**src/rtl/pipe_ctrl_pkg.sv**
```systemverilog
// ============================================================================
// pipe_ctrl_pkg : shared state encodings and widths for the pipeline controller
// Revision      : 1.0
// ============================================================================
`default_nettype none

package pipe_ctrl_pkg;

  localparam int unsigned REG_W  = 5;
  localparam int unsigned WAIT_W = 8;
  localparam int unsigned CNT_W  = 32;

  typedef enum logic [1:0] {
    PC_RUN     = 2'b00,
    PC_MEMWAIT = 2'b01,
    PC_HALT    = 2'b11
  } pc_state_t;

  // Last wait_cnt value tolerated in MEMWAIT before the core is halted.
  function automatic logic [WAIT_W-1:0] wait_limit(input int unsigned max_wait);
    return WAIT_W'(max_wait - 1);
  endfunction

endpackage

`default_nettype wire

```
**src/rtl/pipe_hazard_det.sv**
```systemverilog
// ============================================================================
// pipe_hazard_det : combinational load-use hazard detection for the ID stage
// Revision        : 1.0
// ============================================================================
`default_nettype none

module pipe_hazard_det
  import pipe_ctrl_pkg::*;
(
  input  logic [REG_W-1:0] ifid_rs,
  input  logic [REG_W-1:0] ifid_rt,
  input  logic             ifid_uses_rt,
  input  logic [REG_W-1:0] idex_rt,
  input  logic             idex_memread,
  output logic             load_use
);

  logic rs_match;
  logic rt_match;

  // $zero never carries a dependency, so a load targeting it is harmless.
  assign rs_match = (idex_rt == ifid_rs);
  assign rt_match = ifid_uses_rt & (idex_rt == ifid_rt);
  assign load_use = idex_memread & (idex_rt != '0) & (rs_match | rt_match);

endmodule

`default_nettype wire

```
**src/rtl/pipe_ctrl.sv**
```systemverilog
// ============================================================================
// pipe_ctrl : ID-stage sequencing (advance / load-use stall / memory freeze /
//             branch flush) with bounded memory wait. Optional perf counters
//             are built when PIPE_CTRL_PERF_EN is defined.
// Revision  : 1.0
// ============================================================================
`default_nettype none

module pipe_ctrl
  import pipe_ctrl_pkg::*;
#(
  parameter int unsigned MAX_WAIT = 16
) (
  input  logic             clock,
  input  logic             reset,
  input  logic [REG_W-1:0] ifid_rs,
  input  logic [REG_W-1:0] ifid_rt,
  input  logic             ifid_uses_rt,
  input  logic [REG_W-1:0] idex_rt,
  input  logic             idex_memread,
  input  logic             exmem_memread,
  input  logic             exmem_memwrite,
  input  logic             exmem_pcsrc,
  input  logic             dmem_ready,
  output logic             pc_write,
  output logic             ifid_write,
  output logic             idex_bubble,
  output logic             ifid_flush,
  output logic             idex_flush,
  output logic             exmem_flush,
  output logic             freeze,
  output logic             halted,
  output logic [CNT_W-1:0] stall_cnt,
  output logic [CNT_W-1:0] flush_cnt
);

  localparam logic [WAIT_W-1:0] WAIT_LIMIT = wait_limit(MAX_WAIT);

  pc_state_t         state;
  pc_state_t         state_nxt;
  logic [WAIT_W-1:0] wait_cnt;
  logic [WAIT_W-1:0] wait_nxt;
  logic              load_use;
  logic              mem_busy;
  logic              mem_freeze;

  pipe_hazard_det u_hazard (
    .ifid_rs      (ifid_rs),
    .ifid_rt      (ifid_rt),
    .ifid_uses_rt (ifid_uses_rt),
    .idex_rt      (idex_rt),
    .idex_memread (idex_memread),
    .load_use     (load_use)
  );

  assign mem_busy = (exmem_memread | exmem_memwrite) & ~dmem_ready;

  always_ff @(posedge clock or negedge reset) begin
    if (!reset) begin
      state    <= PC_RUN;
      wait_cnt <= '0;
    end else begin
      state    <= state_nxt;
      wait_cnt <= wait_nxt;
    end
  end

  always_comb begin
    state_nxt   = state;
    wait_nxt    = wait_cnt;
    pc_write    = 1'b0;
    ifid_write  = 1'b0;
    idex_bubble = 1'b0;
    ifid_flush  = 1'b0;
    idex_flush  = 1'b0;
    exmem_flush = 1'b0;
    freeze      = 1'b0;
    mem_freeze  = 1'b0;

    case (state)
      PC_RUN: begin
        mem_freeze = mem_busy;
        if (mem_busy) begin
          state_nxt = PC_MEMWAIT;
          wait_nxt  = WAIT_W'(1);
        end
      end
      PC_MEMWAIT: begin
        mem_freeze = ~dmem_ready;
        if (dmem_ready) begin
          state_nxt = PC_RUN;
          wait_nxt  = '0;
        end else if (wait_cnt >= WAIT_LIMIT) begin
          state_nxt = PC_HALT;
        end else begin
          wait_nxt = wait_cnt + WAIT_W'(1);
        end
      end
      PC_HALT: begin
        mem_freeze = 1'b1;
      end
      default: begin
        mem_freeze = 1'b1;
        state_nxt  = PC_RUN;
        wait_nxt   = '0;
      end
    endcase

    // Reset forces a full hold regardless of what the pipeline presents.
    if (!reset || mem_freeze) begin
      freeze = 1'b1;
    end else if (exmem_pcsrc) begin
      pc_write    = 1'b1;
      ifid_write  = 1'b1;
      ifid_flush  = 1'b1;
      idex_flush  = 1'b1;
      exmem_flush = 1'b1;
    end else if (load_use) begin
      idex_bubble = 1'b1;
    end else begin
      pc_write   = 1'b1;
      ifid_write = 1'b1;
    end
  end

  assign halted = reset & (state == PC_HALT);

`ifdef PIPE_CTRL_PERF_EN
  always_ff @(posedge clock or negedge reset) begin
    if (!reset) begin
      stall_cnt <= '0;
      flush_cnt <= '0;
    end else begin
      if (freeze || idex_bubble) stall_cnt <= stall_cnt + CNT_W'(1);
      if (exmem_flush)           flush_cnt <= flush_cnt + CNT_W'(1);
    end
  end
`else
  assign stall_cnt = '0;
  assign flush_cnt = '0;
`endif

endmodule

`default_nettype wire

```
**config.mk**
```make
export PLATFORM = ihp-sg13g2
export DESIGN_NAME = pipe_ctrl
export DESIGN_NICKNAME = d
export VERILOG_FILES = /design/src/rtl/pipe_ctrl_pkg.sv /design/src/rtl/pipe_hazard_det.sv /design/src/rtl/pipe_ctrl.sv
export SDC_FILE = /design/constraint.sdc
export NUM_CORES = 1
export LEC_CHECK = 0
export BUFFER_PORTS_ARGS = -buffer_cell sg13g2_buf_2
export CAP_MARGIN = 10
export CORE_MARGIN = 20
export CORE_UTILIZATION = 35
export CTS_CLUSTER_SIZE = 6
export DETAILED_ROUTE_END_ITERATION = 8
export GPL_TIMING_DRIVEN = 1
export PLACE_DENSITY = 0.85
export SYNTH_ARGS = -nofsm -noshare
export SYNTH_HDL_FRONTEND = slang
export SYNTH_SLANG_ARGS = --single-unit
```
**constraint.sdc**
```tcl
create_clock -name clock -period 2.19 [get_ports clock]
set_input_delay 0.1095 -clock clock [delete_from_list [all_inputs] [get_ports clock]]
set_output_delay 0.1095 -clock clock [all_outputs]
set_load 0.005 [all_outputs]
```
**ihp-sg13g2_excerpts/config.mk**
```make
# Some lines of ihp-sg13g2/config.mk
# The design's config.mk overrides what is set with ?=.
export DONT_USE_CELLS += \
sg13g2_lgcp_1 \
sg13g2_sighold \
sg13g2_slgcp_1 \
sg13g2_dfrbp_2
export MIN_ROUTING_LAYER    ?= Metal2
export MAX_ROUTING_LAYER    ?= Metal5
```
**ihp-sg13g2_excerpts/tech.lef**
```lef
# Some lines of ihp-sg13g2/lef/sg13g2_tech.lef
LAYER Metal1
  TYPE ROUTING ;
  DIRECTION HORIZONTAL ;
  PITCH 0.42 ;
  WIDTH 0.16 ;
END Metal1
LAYER Metal2
  TYPE ROUTING ;
  DIRECTION VERTICAL ;
  PITCH 0.48 ;
  WIDTH 0.20 ;
END Metal2
LAYER Metal3
  TYPE ROUTING ;
  DIRECTION HORIZONTAL ;
  PITCH 0.42 ;
  WIDTH 0.20 ;
END Metal3
LAYER Metal4
  TYPE ROUTING ;
  DIRECTION VERTICAL ;
  PITCH 0.48 ;
  WIDTH 0.20 ;
END Metal4
LAYER Metal5
  TYPE ROUTING ;
  DIRECTION HORIZONTAL ;
  PITCH 0.42 ;
  WIDTH 0.20 ;
END Metal5
# Some lines of ihp-sg13g2/lef/sg13g2_stdcell.lef
SITE CoreSite
  CLASS CORE ;
  SIZE 0.48 BY 3.78 ;
END CoreSite
```
**ihp-sg13g2_excerpts/setRC.tcl**
```tcl
# Some lines of ihp-sg13g2/setRC.tcl
# kohm/um and pF/um, for estimates until the routed wires are extracted.
set_layer_rc -layer Metal2 -resistance 2.53519E-03 -capacitance 1.69121E-04
set_layer_rc -layer Metal3 -resistance 1.54329E-03 -capacitance 1.82832E-04
set_layer_rc -layer Metal4 -resistance 6.31424E-04 -capacitance 1.66454E-04
set_layer_rc -layer Metal5 -resistance 6.84051E-04 -capacitance 8.57431E-05
set_wire_rc -signal -resistance 2.07259E-03 -capacitance 1.73072E-04
set_wire_rc -clock -resistance 2.48603E-03 -capacitance 1.44812E-04
```
**ihp-sg13g2_excerpts/cells.lib**
```liberty
/* Parts of the Liberty data used for synthesis and timing (excerpt, values as in the source). It
   holds, for a selection of cell families, the type with the most instances after synthesis of run
   1. It also covers part of the worst setup path after synthesis of run 1. Delay tables are given
   for some arcs of that path, cut to the rows and columns near its slews and loads. Where several
   tables fit an arc's edges, the slowest sets its delay; tables that set no delay on this path are
   left out. Other cells, attributes and tables are omitted. */
/* ihp-sg13g2/lib/sg13g2_stdcell_typ_1p20V_25C.lib */
library (sg13g2_stdcell_typ_1p20V_25C) {
  delay_model : table_lookup;
  capacitive_load_unit (1,pf);
  leakage_power_unit : "1pW";
  time_unit : "1ns";
  voltage_unit : "1V";
  input_threshold_pct_fall : 50;
  input_threshold_pct_rise : 50;
  nom_temperature : 25;
  nom_voltage : 1.2;
  output_threshold_pct_fall : 50;
  output_threshold_pct_rise : 50;
  slew_lower_threshold_pct_fall : 20;
  slew_lower_threshold_pct_rise : 20;
  slew_upper_threshold_pct_fall : 80;
  slew_upper_threshold_pct_rise : 80;
  operating_conditions (sg13g2_stdcell_typ_1p20V_25C) {
    process : 1;
    temperature : 25;
    voltage : 1.2;
  }
  lu_table_template (TIMING_DELAY_7x7ds1) {
    variable_1 : input_net_transition;
    variable_2 : total_output_net_capacitance;
  }
  cell (sg13g2_and2_1) {
    area : 9.072;
    pin (X) {
      direction : "output";
      function : "(A*B)";
      timing () {
        related_pin : "B";
        timing_sense : positive_unate;
        timing_type : combinational;
        cell_fall (TIMING_DELAY_7x7ds1) {
          index_1 ("0.0186, 0.0966");
          index_2 ("0.001, 0.0234");
          values ( \
            "0.0614448, 0.117965", \
            "0.0973659, 0.155017" \
          );
        }
      }
    }
    pin (A) {
      direction : "input";
      capacitance : 0.00254256;
      rise_capacitance : 0.00254437;
      fall_capacitance : 0.00254074;
    }
    pin (B) {
      direction : "input";
      capacitance : 0.00253612;
      rise_capacitance : 0.0025895;
      fall_capacitance : 0.00248274;
    }
  }
  cell (sg13g2_buf_1) {
    area : 7.2576;
    cell_leakage_power : 110.317;
    pin (X) {
      direction : "output";
      function : "A";
    }
    pin (A) {
      direction : "input";
      capacitance : 0.00226339;
      rise_capacitance : 0.00229273;
      fall_capacitance : 0.00223405;
    }
  }
  cell (sg13g2_dfrbpq_1) {
    area : 48.9888;
    cell_leakage_power : 510.516;
    pin (Q) {
      direction : "output";
      function : "IQ";
      timing () {
        related_pin : "CLK";
        timing_sense : non_unate;
        timing_type : rising_edge;
        cell_fall (TIMING_DELAY_7x7ds1) {
          index_1 ("0.0186, 0.0966");
          index_2 ("0.001, 0.0234, 0.039");
          values ( \
            "0.154285, 0.209118, 0.243731", \
            "0.191894, 0.246853, 0.281603" \
          );
        }
      }
    }
    pin (CLK) {
      direction : "input";
      capacitance : 0.00276968;
      rise_capacitance : 0.00296935;
      fall_capacitance : 0.00253673;
    }
    pin (D) {
      direction : "input";
      capacitance : 0.00141962;
      rise_capacitance : 0.00140953;
      fall_capacitance : 0.00142972;
    }
    pin (RESET_B) {
      direction : "input";
      capacitance : 0.00508666;
      rise_capacitance : 0.00509659;
      fall_capacitance : 0.00507838;
    }
    ff (IQ,IQN) {
      clear : "RESET_B'";
      clocked_on : "CLK";
      next_state : "D";
    }
  }
  cell (sg13g2_mux2_1) {
    area : 18.144;
    pin (X) {
      direction : "output";
      function : "(!S*A0)+(S*A1)";
      timing () {
        related_pin : "S";
        timing_sense : negative_unate;
        timing_type : combinational;
        when : "(A0 * !A1)";
        cell_fall (TIMING_DELAY_7x7ds1) {
          index_1 ("0.0186, 0.0966");
          index_2 ("0.001, 0.0234");
          values ( \
            "0.138607, 0.204684", \
            "0.171992, 0.237997" \
          );
        }
      }
    }
    pin (A0) {
      direction : "input";
      capacitance : 0.00278055;
      rise_capacitance : 0.00282301;
      fall_capacitance : 0.00273808;
    }
    pin (A1) {
      direction : "input";
      capacitance : 0.00288461;
      rise_capacitance : 0.0029269;
      fall_capacitance : 0.00284232;
    }
    pin (S) {
      direction : "input";
      capacitance : 0.00505031;
      rise_capacitance : 0.00509659;
      fall_capacitance : 0.00500403;
    }
  }
  cell (sg13g2_nand3_1) {
    area : 9.072;
    pin (Y) {
      direction : "output";
      function : "!(A*B*C)";
      timing () {
        related_pin : "C";
        timing_sense : negative_unate;
        timing_type : combinational;
        cell_fall (TIMING_DELAY_7x7ds1) {
          index_1 ("0.0966, 0.174");
          index_2 ("0.001, 0.0234, 0.039");
          values ( \
            "0.0828929, 0.223763, 0.317191", \
            "0.099889, 0.250183, 0.344842" \
          );
        }
      }
    }
    pin (A) {
      direction : "input";
      capacitance : 0.00287977;
      rise_capacitance : 0.00291574;
      fall_capacitance : 0.0028438;
    }
    pin (B) {
      direction : "input";
      capacitance : 0.00300949;
      rise_capacitance : 0.00311491;
      fall_capacitance : 0.00290407;
    }
    pin (C) {
      direction : "input";
      capacitance : 0.00297917;
      rise_capacitance : 0.00310025;
      fall_capacitance : 0.00285809;
    }
  }
  cell (sg13g2_nor2_1) {
    area : 7.2576;
    cell_leakage_power : 82.9235;
    pin (Y) {
      direction : "output";
      function : "!(A+B)";
    }
    pin (A) {
      direction : "input";
      capacitance : 0.00304068;
      rise_capacitance : 0.00301218;
      fall_capacitance : 0.00306918;
    }
    pin (B) {
      direction : "input";
      capacitance : 0.00291906;
      rise_capacitance : 0.00299277;
      fall_capacitance : 0.00284534;
    }
  }
  cell (sg13g2_nor3_2) {
    area : 16.3296;
    pin (Y) {
      direction : "output";
      function : "!(A+B+C)";
      timing () {
        related_pin : "C";
        timing_sense : negative_unate;
        timing_type : combinational;
        cell_rise (TIMING_DELAY_7x7ds1) {
          index_1 ("0.0966, 0.174, 0.3294");
          index_2 ("0.001, 0.0468");
          values ( \
            "0.0695274, 0.282839", \
            "0.0837911, 0.313448", \
            "0.103388, 0.372808" \
          );
        }
      }
    }
    pin (A) {
      direction : "input";
      capacitance : 0.00575969;
      rise_capacitance : 0.00569391;
      fall_capacitance : 0.00582547;
    }
    pin (B) {
      direction : "input";
      capacitance : 0.0057518;
      rise_capacitance : 0.00575015;
      fall_capacitance : 0.00575344;
    }
    pin (C) {
      direction : "input";
      capacitance : 0.00557185;
      rise_capacitance : 0.00574315;
      fall_capacitance : 0.00540054;
    }
  }
}
```
---- Yosys cells after proc, flatten, opt, wreduce, memory -nomap -nowiden ----
Cells that the tools add are included.
W data, S select, Z words.
word-level totals
  output and inout bits ................... 72
  register bits ........................... 10
operators by class
  reduce and logical (&&, ||, !) cells .... 6
  bitwise operators ....................... 9
  order comparisons ....................... 1
  mux-type cells .......................... 18
  equality and inequality tests ........... 7
  add/subtract/negate cells ............... 1
operator list
  kind                   count
  $mux W8                3
  $pmux W8 S3            1
  $eq A5 B5 Y1           2
  $mux W1                9
  $add A8 B1 Y8 const B  1
  $ge A8 B4 Y1 const B   1
  $mux W2                3
  $ne A3 B3 Y1 const B   2
  $pmux W2 S3            1
  $reduce_and A3 Y1      2
  $and A1 B1 Y1          5
  $reduce_bool A5 Y1     1
  $eq A2 B1 Y1 const B   1
  $eq A2 B2 Y1 const B   1
  $logic_not A2 Y1       1
  $ne A2 B2 Y1 const B   1
  $not A1 Y1             2
  $or A1 B1 Y1           2
  $pmux W1 S2            1
  $logic_not A1 Y1       1
  $logic_or A1 B1 Y1     1

---- Logic depth before layout (Yosys ltp) ----
Gate-level depths: netlist of run 1.
  word-level depth ........................ 7
  gate-level depth with buffers ........... 6
  mapped depth without buffers ............ 5

---- Modules after synthesis ----
A second synthesis of run 1 with hierarchy kept.
unflattened totals
  cell total of the unflattened synthesis .. 147
  area total of the unflattened synthesis .. 1716.4 sq um
by module, submodules not included
  module           sequential area each (sq um)  cells an instance  times used  area each (sq um)
  pipe_ctrl        489.9                         130                1           1487.8
  pipe_hazard_det  0.0                           17                 1           228.6

---- Worst setup path before layout of run 1 ----
OpenSTA, ideal clock, no wires.
  path kind ............................... register to register
  start point ............................. register wait_cnt[4]
  end point ............................... register wait_cnt[2]
  arrival ................................. 0.822 ns
  data required time ...................... 2.073 ns
  library setup time ...................... 0.117 ns
  cell stages (with the launch flop) ...... 6
  slack ................................... 1.251 ns
  cells stage by stage .................... dfrbpq_1 > nor4_2 > nand3_1 > nor3_2 > mux2_1 > and2_1
between the ends
  word-level cells in the longest chain between the ends .. 3
RTL lines
  item                                line             source
  start, declared                     pipe_ctrl.sv:41  logic [WAIT_W-1:0] wait_cnt;
  start signal, assigned              pipe_ctrl.sv:64  wait_cnt <= wait_nxt;
  $ge A8 B4 Y1                        pipe_ctrl.sv:93  end else if (wait_cnt >= WAIT_LIMIT) begin
  $ne A3 B3 Y1 (no source line)       --
  $reduce_and A3 Y1 (no source line)  --
No other way between the ends.
A chain may end at the register's enable or synchronous reset.

---- Worst setup path after layout of run 1 ----
  start point ............................. input idex_rt[2]
  end point ............................... output idex_bubble
between the ends
  word-level cells in the longest chain between the ends .. 7
RTL lines
  item               line                   source
  start, declared    pipe_ctrl.sv:19        input logic [REG_W-1:0] idex_rt,
  $eq A5 B5 Y1       pipe_hazard_det.sv:23  assign rt_match = ifid_uses_rt & (idex_rt == ifid_rt);
  $and A1 B1 Y1      pipe_hazard_det.sv:23
  $or A1 B1 Y1       pipe_hazard_det.sv:24  assign load_use = idex_memread & (idex_rt != '0) & (rs_match | rt_match);
  $and A1 B1 Y1 (*)  pipe_hazard_det.sv:24
  $mux W1 (*)        pipe_ctrl.sv:118       end else if (load_use) begin
  $mux W1 (*)        pipe_ctrl.sv:112       end else if (exmem_pcsrc) begin
  $mux W1 (*)        pipe_ctrl.sv:110       if (!reset || mem_freeze) begin
  end, declared      pipe_ctrl.sv:27        output logic idex_bubble,
Mark *: on every way between the ends. The rest lies on a longest branch, timed or not.

---- Use of the excerpt's cells after synthesis of run 1 ----
cells by type
  cell type         count  total area (sq um)
  buf_1             67     486.3
  dfrbpq_1          10     489.9
  nor2_1            9      65.3
  and2_1            8      72.6
  nand3_1           4      36.3
  mux2_1            1      18.1
  nor3_2            1      16.3
  other types (17)  44     473.5
  all cells         144    1658.3

---- Worst setup path after synthesis of run 1, arc by arc ----
OpenSTA, ideal clock, no wires.
start of the path
  path kind ............................... register to register
  clock arrival at the launching flip-flop .. 0.0000 ns
arcs
  cell type  timing arc  edge in and out  input transition (ns)  fanout  load capacitance (pF)  cell delay (ns)
  dfrbpq_1   CLK -> Q    rise -> fall     0.0000                 2       0.0084                 0.1633
  nor4_2     A -> Y      fall -> rise     0.0356                 4       0.0123                 0.1845
  nand3_1    C -> Y      rise -> fall     0.1645                 2       0.0081                 0.1454
  nor3_2     C -> Y      fall -> rise     0.1005                 1       0.0051                 0.0894
  mux2_1     S -> X      rise -> fall     0.0809                 1       0.0025                 0.1696
  and2_1     B -> X      fall -> fall     0.0342                 1       0.0014                 0.0697
end of the path
  arrival ................................. 0.8219 ns
  data required time ...................... 2.0731 ns
  slack ................................... 1.2511 ns

==> results of run 1 <==
==> report_power, final <==
part           internal [mW]  switching, mW  total [mW]
Clock                 0.0272         0.0354      0.0628
Sequential             0.256        0.00605       0.262
Combinational         0.0342         0.0443      0.0785
==> cell families (layout without fill, tap and decap cells) <==
group / count (synthesis) / after routing / share of synthesized area (%)
compound gates: 9 / 9 / 6.02
xor+xnor: 11 / 11 / 9.63
buf+inv: 73 / 40 / 31.3
flops: 10 / 10 / 29.5
mux: 1 / 1 / 1.09
other cells: 1 / 64 / 0.438
simple gates: 39 / 39 / 22.0
==> state kept, by name, indices dropped and copies added, names as in the netlist <==
register	flops
wait_cnt	8
state	2
==> path summary, 6_finish.rpt <==
| check | slack [ps] | end | cells past startpoint |
|---|---|---|---|
| max | 1100 | idex_bubble | 7 |
| min | 160 | wait_cnt[6] | 1 |
| max reg2reg | 1160 | wait_cnt[2] | 5 |
| min reg2reg | 290 | wait_cnt[5] | 1 |
| max in group asynchronous | 1770 | wait_cnt[0] | 2 |
| min in group clock | 200 | state[1] | 4 |
==> critical path, stage by stage <==
cell	delay, ps
buf_2	70
xor2_1	100
nor4_1	160
nand3_1	110
a221oi_1	190
nor2b_1	140
buf_2	90
==> per-stage QoR <==
| step | setup slack (ps) | utilization, % | cell area [sq um] |
|---|---|---|---|
| 6_report | 1100 | 43.9 | 1940 |
| 4_1_cts | 1110 | 43.9 | 1940 |
| 2_1_floorplan | 1250 | - | 2120 |
| 5_1_grt | 1020 | 43.9 | 1940 |
| 3_5_place_dp | 1110 | 43.3 | 1910 |
| 3_3_place_gp | 1120 | 43.3 | 1910 |
==> Yosys cell counts, drive strengths merged (2+ instances only) <==
cell	count
and2	8
nand2	2
a21oi	2
nor2b	3
o21ai	2
xnor2	3
a21o	3
nor2	9
or2	2
dfrbpq	10
nand3	4
inv	6
buf	67
nand2b	3
nor4	4
xor2	8
nor3	3
==> routing by layer <==
metal / track usage (%) / up-vias / part of all wire, %
Metal5: 0 / - / 0
Metal4: 0 / 0 / 0.45
Metal3: 7.11 / 6 / 44
Metal2: 11.9 / 294 / 56
Metal1: - / 397 / -
==> area by class of cell <==
class | count | area, sq um | area share (%)
Multi-Input combinational cell | 60 | 642 | 33.2
Sequential cell | 10 | 490 | 25.3
Tie cell | 64 | 464 | 24.0
Timing Repair Buffer | 31 | 279 | 14.4
Inverter | 6 | 32.7 | 1.69
Clock buffer | 3 | 27.2 | 1.41
==> impl_metrics.tcl, run 1 <==
set metrics [dict create \
    crit_path_start "idex_rt[2]" \
    wirelength_microns 3990 \
    skew_ps 2.83 \
    ys_seq_area_share_pct 29.5 \
    antenna_found_initial 0 \
    grt_max_degree 9 \
    grtUsageTotal_pct 4.59 \
    worstPathRequired_ps 2080 \
    synth_cell_types 24 \
    critPathArrivalTime_ps 980 \
    cts_setup_buffers 0 \
    wl_per_cell_microns 22.9 \
    final_layout_size_suffix_gt1_share_pct 21.3 \
    cts.sinks 10 \
    final_cell_mix "64 x tielo, 33 x buf_2, 10 x dfrbpq_1" \
    synth-seq-cells 10 \
    grt_pass1_vias 737 \
    clkSlewWorstSetupHoldPaths_ps 50 \
    wl_metal3_microns 1750 \
    grt_pass1_wl_microns 5710 \
    synth.avg_cell_area_sq_um 11.5 \
    syn-instance-count 144 \
    yosys.area.top_type_share_pct 29.5 \
    r2r-start "wait_cnt[4]" \
    critPathKind "input pin to output pin" \
    drtPass1Iterations 4 \
    fin_setup_tns_ps 0 \
    fill_cells 286 \
    clock_path_buffers 2 \
    fp.dieArea_sq_um 11800 \
    holdWs_ps 165 \
    ctsResizeCount 0 \
    cts-buffers-inserted 3 \
    maxCapViolations 0 \
    dp_hpwl_microns 3700 \
    gp_congestion 0.607 \
    drtAntennaViolNets 0 \
    antenna_cells 0 \
    leakagePower_nw 160 \
    tightest_slew_ps 198 \
    cts_tree "done" \
    hp-class "input pin to asynchronous set/reset pin" \
    rsz0062_at_grt "false" \
    totalPowerFinal_uw 404 \
    cts_root_buffer "buf_2" \
    ctsHtreeMaxLevel 1 \
    drt-metal2-wl_microns 2220 \
    yosys-top-cells-area "dfrbpq_1 30%, buf_1 29%, xor2_1 7.0%" \
    nets 199 \
    hold_viol_final 0 \
    core_sq_um 4410 \
    instances_no_fill 174 \
    area_delta_synth_final_pct 16.7 \
    ctsHoldBuffers 0 \
    drt_iter0_drc 35 \
    wl_metal4_microns 18 \
    endpoint_kind "output pin" \
    taps 0 \
    portBuffers 30 \
    fp.dieW_microns 109 \
    timing.final.crit_share_pct 49.6 \
    syn_area_sq_um 1660 \
    vias 697 \
    powerDensity_nw_per_um2 209 \
    outcome "finished clean" \
    layout_min_cycle_time_ps 1090 \
    insertion_delay_ps 160 \
    drv_fanout 0 \
    slew_headroom_pct 92.1 \
    dieHeight_microns 109 \
    crit_fanout 3 \
    fmax_mhz 921 \
    ys.flop_type "dfrbpq_1" \
    worst_setup_path_start_kind "input pin" \
    overflow 0 \
    place_inst 171 \
    setup_viol 0 \
    drv_slew 0 \
    final_common_cell "tielo" \
    initial_core_util_pct 37.6 \
    ioPinCount 95 \
    irDropWorstVdd_mv 2.68 \
    row_count 17 \
    drc 0 \
    via_per_inst 4.01 \
    synth_area_leader_cell "dfrbpq_1" \
    synth-warning-count 1 \
]
Power figures use the tool's default switching activity.
==> inputs of run 2 (changes only) <==
Clock period 2.19 ns to 1 ns, I/O delays scaled along.
==> impl_metrics.tcl, run 2 (synthesized netlist as in run 1, its figures left out) <==
set metrics [dict create \
    leakagePower_nw 156 \
    seq_power_share_pct 64.6 \
    ioPinCount 95 \
    p_clk_share_pct 14.7 \
    hp-class "input pin to asynchronous set/reset pin" \
    fill_cells 274 \
    maxCapViolations 0 \
    largest_reg_flops 8 \
    cts.sinks 10 \
    dpl_cell_area_sq_um 1940 \
    vias 720 \
    endpoint_kind "register" \
    fin_util_pct 45.9 \
    dieHeight_microns 109 \
    drv_slew 0 \
    worstPathRequired_ps 1050 \
    irDropWorstVdd_mv 3.49 \
    totalPowerFinal_uw 891 \
    grtUsageTotal_pct 4.47 \
    cts_tree "done" \
    antenna_found_initial 0 \
    reg_top3 "wait_cnt: 8 flops, state: 2 flops" \
    drt-metal2-wl_microns 2290 \
    register_area_sq_um 495 \
    switchingPower_uw 189 \
    dp_hpwl_microns 3720 \
    hold_viol_final 0 \
    skew_ps 5.09 \
    ctsHtreeMaxLevel 1 \
    gp_congestion 0.607 \
    drt_iter0_drc 48 \
    p_int_uw 702 \
    violations "setup timing" \
    setup_viol 1 \
    grt_max_degree 8 \
    critPathArrivalTime_ps 1110 \
    ff2ff_setup_slack_ps -60 \
    grt_pass1_vias 728 \
    cp_cell_sequence "nor4_2 > nand3_1 > nor3_2 > mux2_1 > and2_1" \
    final_cell_mix "64 x tielo, 35 x buf_2, 8 x nor2_1, 8 x and2_1, 8 x xor2_1" \
    area_delta_synth_final_pct 22.1 \
    fin_setup_tns_ps -56.7 \
    fp.dieW_microns 109 \
    nets 206 \
    drc 0 \
    powerDensity_nw_per_um2 440 \
    overflow 0 \
    taps 0 \
    clock_path_buffers 2 \
    fp.dieArea_sq_um 11800 \
    final_common_cell "tielo" \
    largest_register "wait_cnt" \
    outcome "finished, violations left" \
    antenna_cells 0 \
    initial_core_util_pct 37.6 \
    core_sq_um 4410 \
    wirelength_microns 4170 \
    via_per_inst 3.98 \
    drtAntennaViolNets 0 \
    worst_setup_path_start_kind "register" \
    combPwrFrac_pct 20.6 \
    cts-buffers-inserted 3 \
    critPathKind "register to register" \
    timing.final.crit_share_pct 106 \
    slowest_stage "nor4_2" \
    multiInputGateArea_sq_um 671 \
    wl_metal3_microns 1850 \
    crit_path_start "wait_cnt[4]" \
    layout_min_cycle_time_ps 1060 \
    max_stage_delay_ps 200 \
    wl_metal4_microns 23 \
    slew_headroom_pct 91.3 \
    crit_fanout 3 \
    row_count 17 \
    cts_root_buffer "buf_2" \
    clkSlewWorstSetupHoldPaths_ps 50 \
    fin_ws_ps -56.7 \
    drtPass1Iterations 4 \
    grt_pass1_wl_microns 5610 \
    portBuffers 30 \
    drv_fanout 0 \
    r2r-start "wait_cnt[4]" \
    fmax_mhz 946 \
    final_layout_size_suffix_gt1_share_pct 25.4 \
    swShare_pct 21.2 \
    rsz0062_at_grt "true" \
    holdWs_ps 106 \
    wl_per_cell_microns 23.0 \
    tightest_slew_ps 217 \
    insertion_delay_ps 150 \
    design_area_sq_um 2020 \
]
run 2: changes by cell type in the layout (fill, tap and decap cells not counted), sizes merged:
cell	before	now
buf	34	41
run 2: layout make-up:
type | instances | area share (%)
tie | 64 | 22.9
inverter | 6 | 1.61
multi-input combinational | 60 | 33.2
clock buffer | 3 | 1.34
timing repair buffer | 38 | 16.5
sequential | 10 | 24.5
run 2: final timing paths:
check,endpoint,depth (start not counted)
min in group clock,state[1],4
max in group asynchronous,wait_cnt[4],2
hold / removal,wait_cnt[1],1
hold reg to reg,wait_cnt[4],1
setup reg to reg,wait_cnt[2],5
setup / recovery,wait_cnt[2],5
run 2: timing repair:
item                                    4_1_cts  5_1_grt
gates resized for setup                       0        9
hold buffers                                  0        0
setup buffers                                 0        3
endpoints found under the setup margin        0        9
run 2: power groups by stage:
stage,Sequential [mW],Clock [mW],Combinational [mW]
global placement,0.583,0,0.156
global route,0.576,0.151,0.208
finish,0.576,0.131,0.184
floorplan,0.580,0,0.146
CTS,0.574,0.134,0.160
detailed placement,0.583,0,0.160
run 2: layer usage:
metal,global-route usage (%),up-vias,part of all wire [%]
Metal1,-,410,-
Metal2,11.1,304,55
Metal3,7.23,6,44
Metal4,0,0,0.55
Metal5,0,-,0
run 2: critical path: cells and delay by family (launching register included):
| kind | cells | cell delay [ps] |
|---|---|---|
| mux | 1 | 180 |
| simple gates | 4 | 590 |
| flops | 1 | 190 |
run 2: stage by stage:
| step | cells | setup WS [ps] |
|---|---|---|
| after CTS | 178 | 2.93 |
| after floorplan | 207 | 61.1 |
| final | 181 | -56.7 |
| after detailed placement | 175 | 3.17 |
| after global placement | 175 | -0.777 |
| after global routing | 181 | -120 |
==> inputs of run 3 (changes only) <==
Settings changed: ABC_CLOCK_PERIOD_IN_PS from default to 1000, PLACE_DENSITY 0.85 to 0.73, REMOVE_ABC_BUFFERS from default to 1.
==> impl_metrics.tcl, run 3 (synthesized netlist as in run 1, its figures left out) <==
set metrics [dict create \
    ctsHoldBuffers 0 \
    cp_cell_sequence "nor4_2 > nand3_1 > nor3_2 > mux2_1 > and2_1" \
    grt_max_degree 8 \
    cts_root_buffer "buf_2" \
    via_per_inst 3.97 \
    slowest_stage "dfrbpq_1" \
    vias 718 \
    clkSlewWorstSetupHoldPaths_ps 50 \
    dpl_cell_area_sq_um 1940 \
    reg_top3 "wait_cnt: 8 flops, state: 2 flops" \
    p_clk_share_pct 14.9 \
    critPathArrivalTime_ps 1030 \
    insertion_delay_ps 160 \
    slew_headroom_pct 92.7 \
    row_count 17 \
    final_cell_mix "64 x tielo, 34 x buf_2, 9 x dfrbpq_1" \
    initial_core_util_pct 37.6 \
    antenna_cells 0 \
    clock_path_buffers 2 \
    combPwrFrac_pct 20.6 \
    gp_congestion 0.642 \
    switchingPower_uw 192 \
    ioPinCount 95 \
    irDropWorstVdd_mv 3.60 \
    portBuffers 30 \
    tightest_slew_ps 183 \
    max_stage_delay_ps 190 \
    ctsHtreeMaxLevel 1 \
    antenna_found_initial 0 \
    rsz0062_at_grt "true" \
    skew_ps 1.53 \
    maxCapViolations 0 \
    fp.dieW_microns 109 \
    final_common_cell "tielo" \
    hp-class "input pin to asynchronous set/reset pin" \
    wirelength_microns 4140 \
    overflow 0 \
    timing.final.crit_share_pct 98.2 \
    drv_fanout 0 \
    hold_viol_final 0 \
    taps 0 \
    reg2regPathDepth 5 \
    dieHeight_microns 109 \
    drc 0 \
    seq_power_share_pct 64.4 \
    drv_slew 0 \
    wl_per_cell_microns 22.9 \
    fmax_mhz 1020 \
    grtUsageTotal_pct 4.57 \
    worstPathRequired_ps 1050 \
    grt_pass1_wl_microns 5700 \
    largest_reg_flops 8 \
    drt_iter0_drc 34 \
    drtAntennaViolNets 0 \
    swShare_pct 21.5 \
    outcome "finished clean" \
    design_area_sq_um 2020 \
    critPathKind "register to register" \
    layout_min_cycle_time_ps 982 \
    endpoint_kind "register" \
    largest_register "wait_cnt" \
    area_delta_synth_final_pct 21.6 \
    core_sq_um 4410 \
    fp.dieArea_sq_um 11800 \
    cts_tree "done" \
    grt_pass1_vias 749 \
    fill_cells 292 \
    p_int_uw 702 \
    dp_hpwl_microns 3790 \
    final_layout_size_suffix_gt1_share_pct 23.2 \
    setup_viol 0 \
    drtPass1Iterations 4 \
    cts-buffers-inserted 3 \
    totalPowerFinal_uw 894 \
    powerDensity_nw_per_um2 444 \
    leakagePower_nw 154 \
    cts.sinks 10 \
    nets 206 \
    worst_setup_path_start_kind "register" \
    crit_fanout 3 \
]
==> run 3: cell count changes in the layout (fill, tap and decap cells not counted) <==
cell	change
nor2b_1	+1
dfrbpq_1	+2
buf_1	+1
dfrbpq_2	-2
buf_2	-1
nor2b_2	-1
==> run 3: final cells by class <==
class                      instances  area, sq um  area share (%)
sequential                        10          492            24.4
tie                               64          464            23.0
clock buffer                       3         27.2            1.35
multi-input combinational         60          668            33.1
inverter                           6         32.7            1.62
timing repair buffer              38          332            16.5
==> run 3: timing repair <==
item,in CTS,in global routing
endpoints found under the setup margin,0,8
resized for setup,0,4
setup buffers,0,3
==> run 3: metal layers <==
metal   track usage, %  share of wire [%]  up-vias  wire length, microns
Metal4               0                1.4        0                    58
Metal5               0                  0        -                     0
Metal1               -                  -      409                     -
Metal3            7.92                 48       15                  2000
Metal2            10.7                 50      294                  2080
==> run 3: final timing paths <==
path                       slack [ps]        start     endpoint
max                                20  wait_cnt[4]  wait_cnt[2]
min                               100        reset     state[0]
max reg2reg                        20  wait_cnt[4]  wait_cnt[2]
min reg2reg                       290  wait_cnt[7]  wait_cnt[7]
max in group asynchronous         650        reset  wait_cnt[4]
min in group clock                140   dmem_ready     state[1]
==> run 3: critical path: cells and delay by family (launching register included) <==
| family | cells | cell delay, ps |
|---|---|---|
| flip-flops | 1 | 190 |
| AND/OR/NAND/NOR | 4 | 510 |
| multiplexers | 1 | 180 |
==> run 3: per-stage QoR <==
step / std cells / setup slack (ps) / util, % / setup TNS [ps] / hold slack [ps]
floorplan: 140 / 61.1 / - / 0 / 147
global placement: 175 / 8.50 / 43.9 / 0 / 259
detailed placement: 175 / 15.8 / 43.9 / 0 / 267
CTS: 178 / 11.0 / 44.5 / 0 / 100
global route: 181 / -33.2 / 45.7 / -54.9 / 90.4
finish: 181 / 17.9 / 45.7 / 0 / 97.8
==> run 3: power by group through the flow <==
| stage | logic, mW | clock network, mW | registers, mW |
|---|---|---|---|
| after CTS | 0.161 | 0.139 | 0.574 |
| after global placement | 0.159 | 0 | 0.582 |
| after global routing | 0.210 | 0.155 | 0.575 |
| after detailed placement | 0.160 | 0 | 0.583 |
| final | 0.185 | 0.134 | 0.576 |
| after floorplan | 0.0961 | 0 | 0.580 |
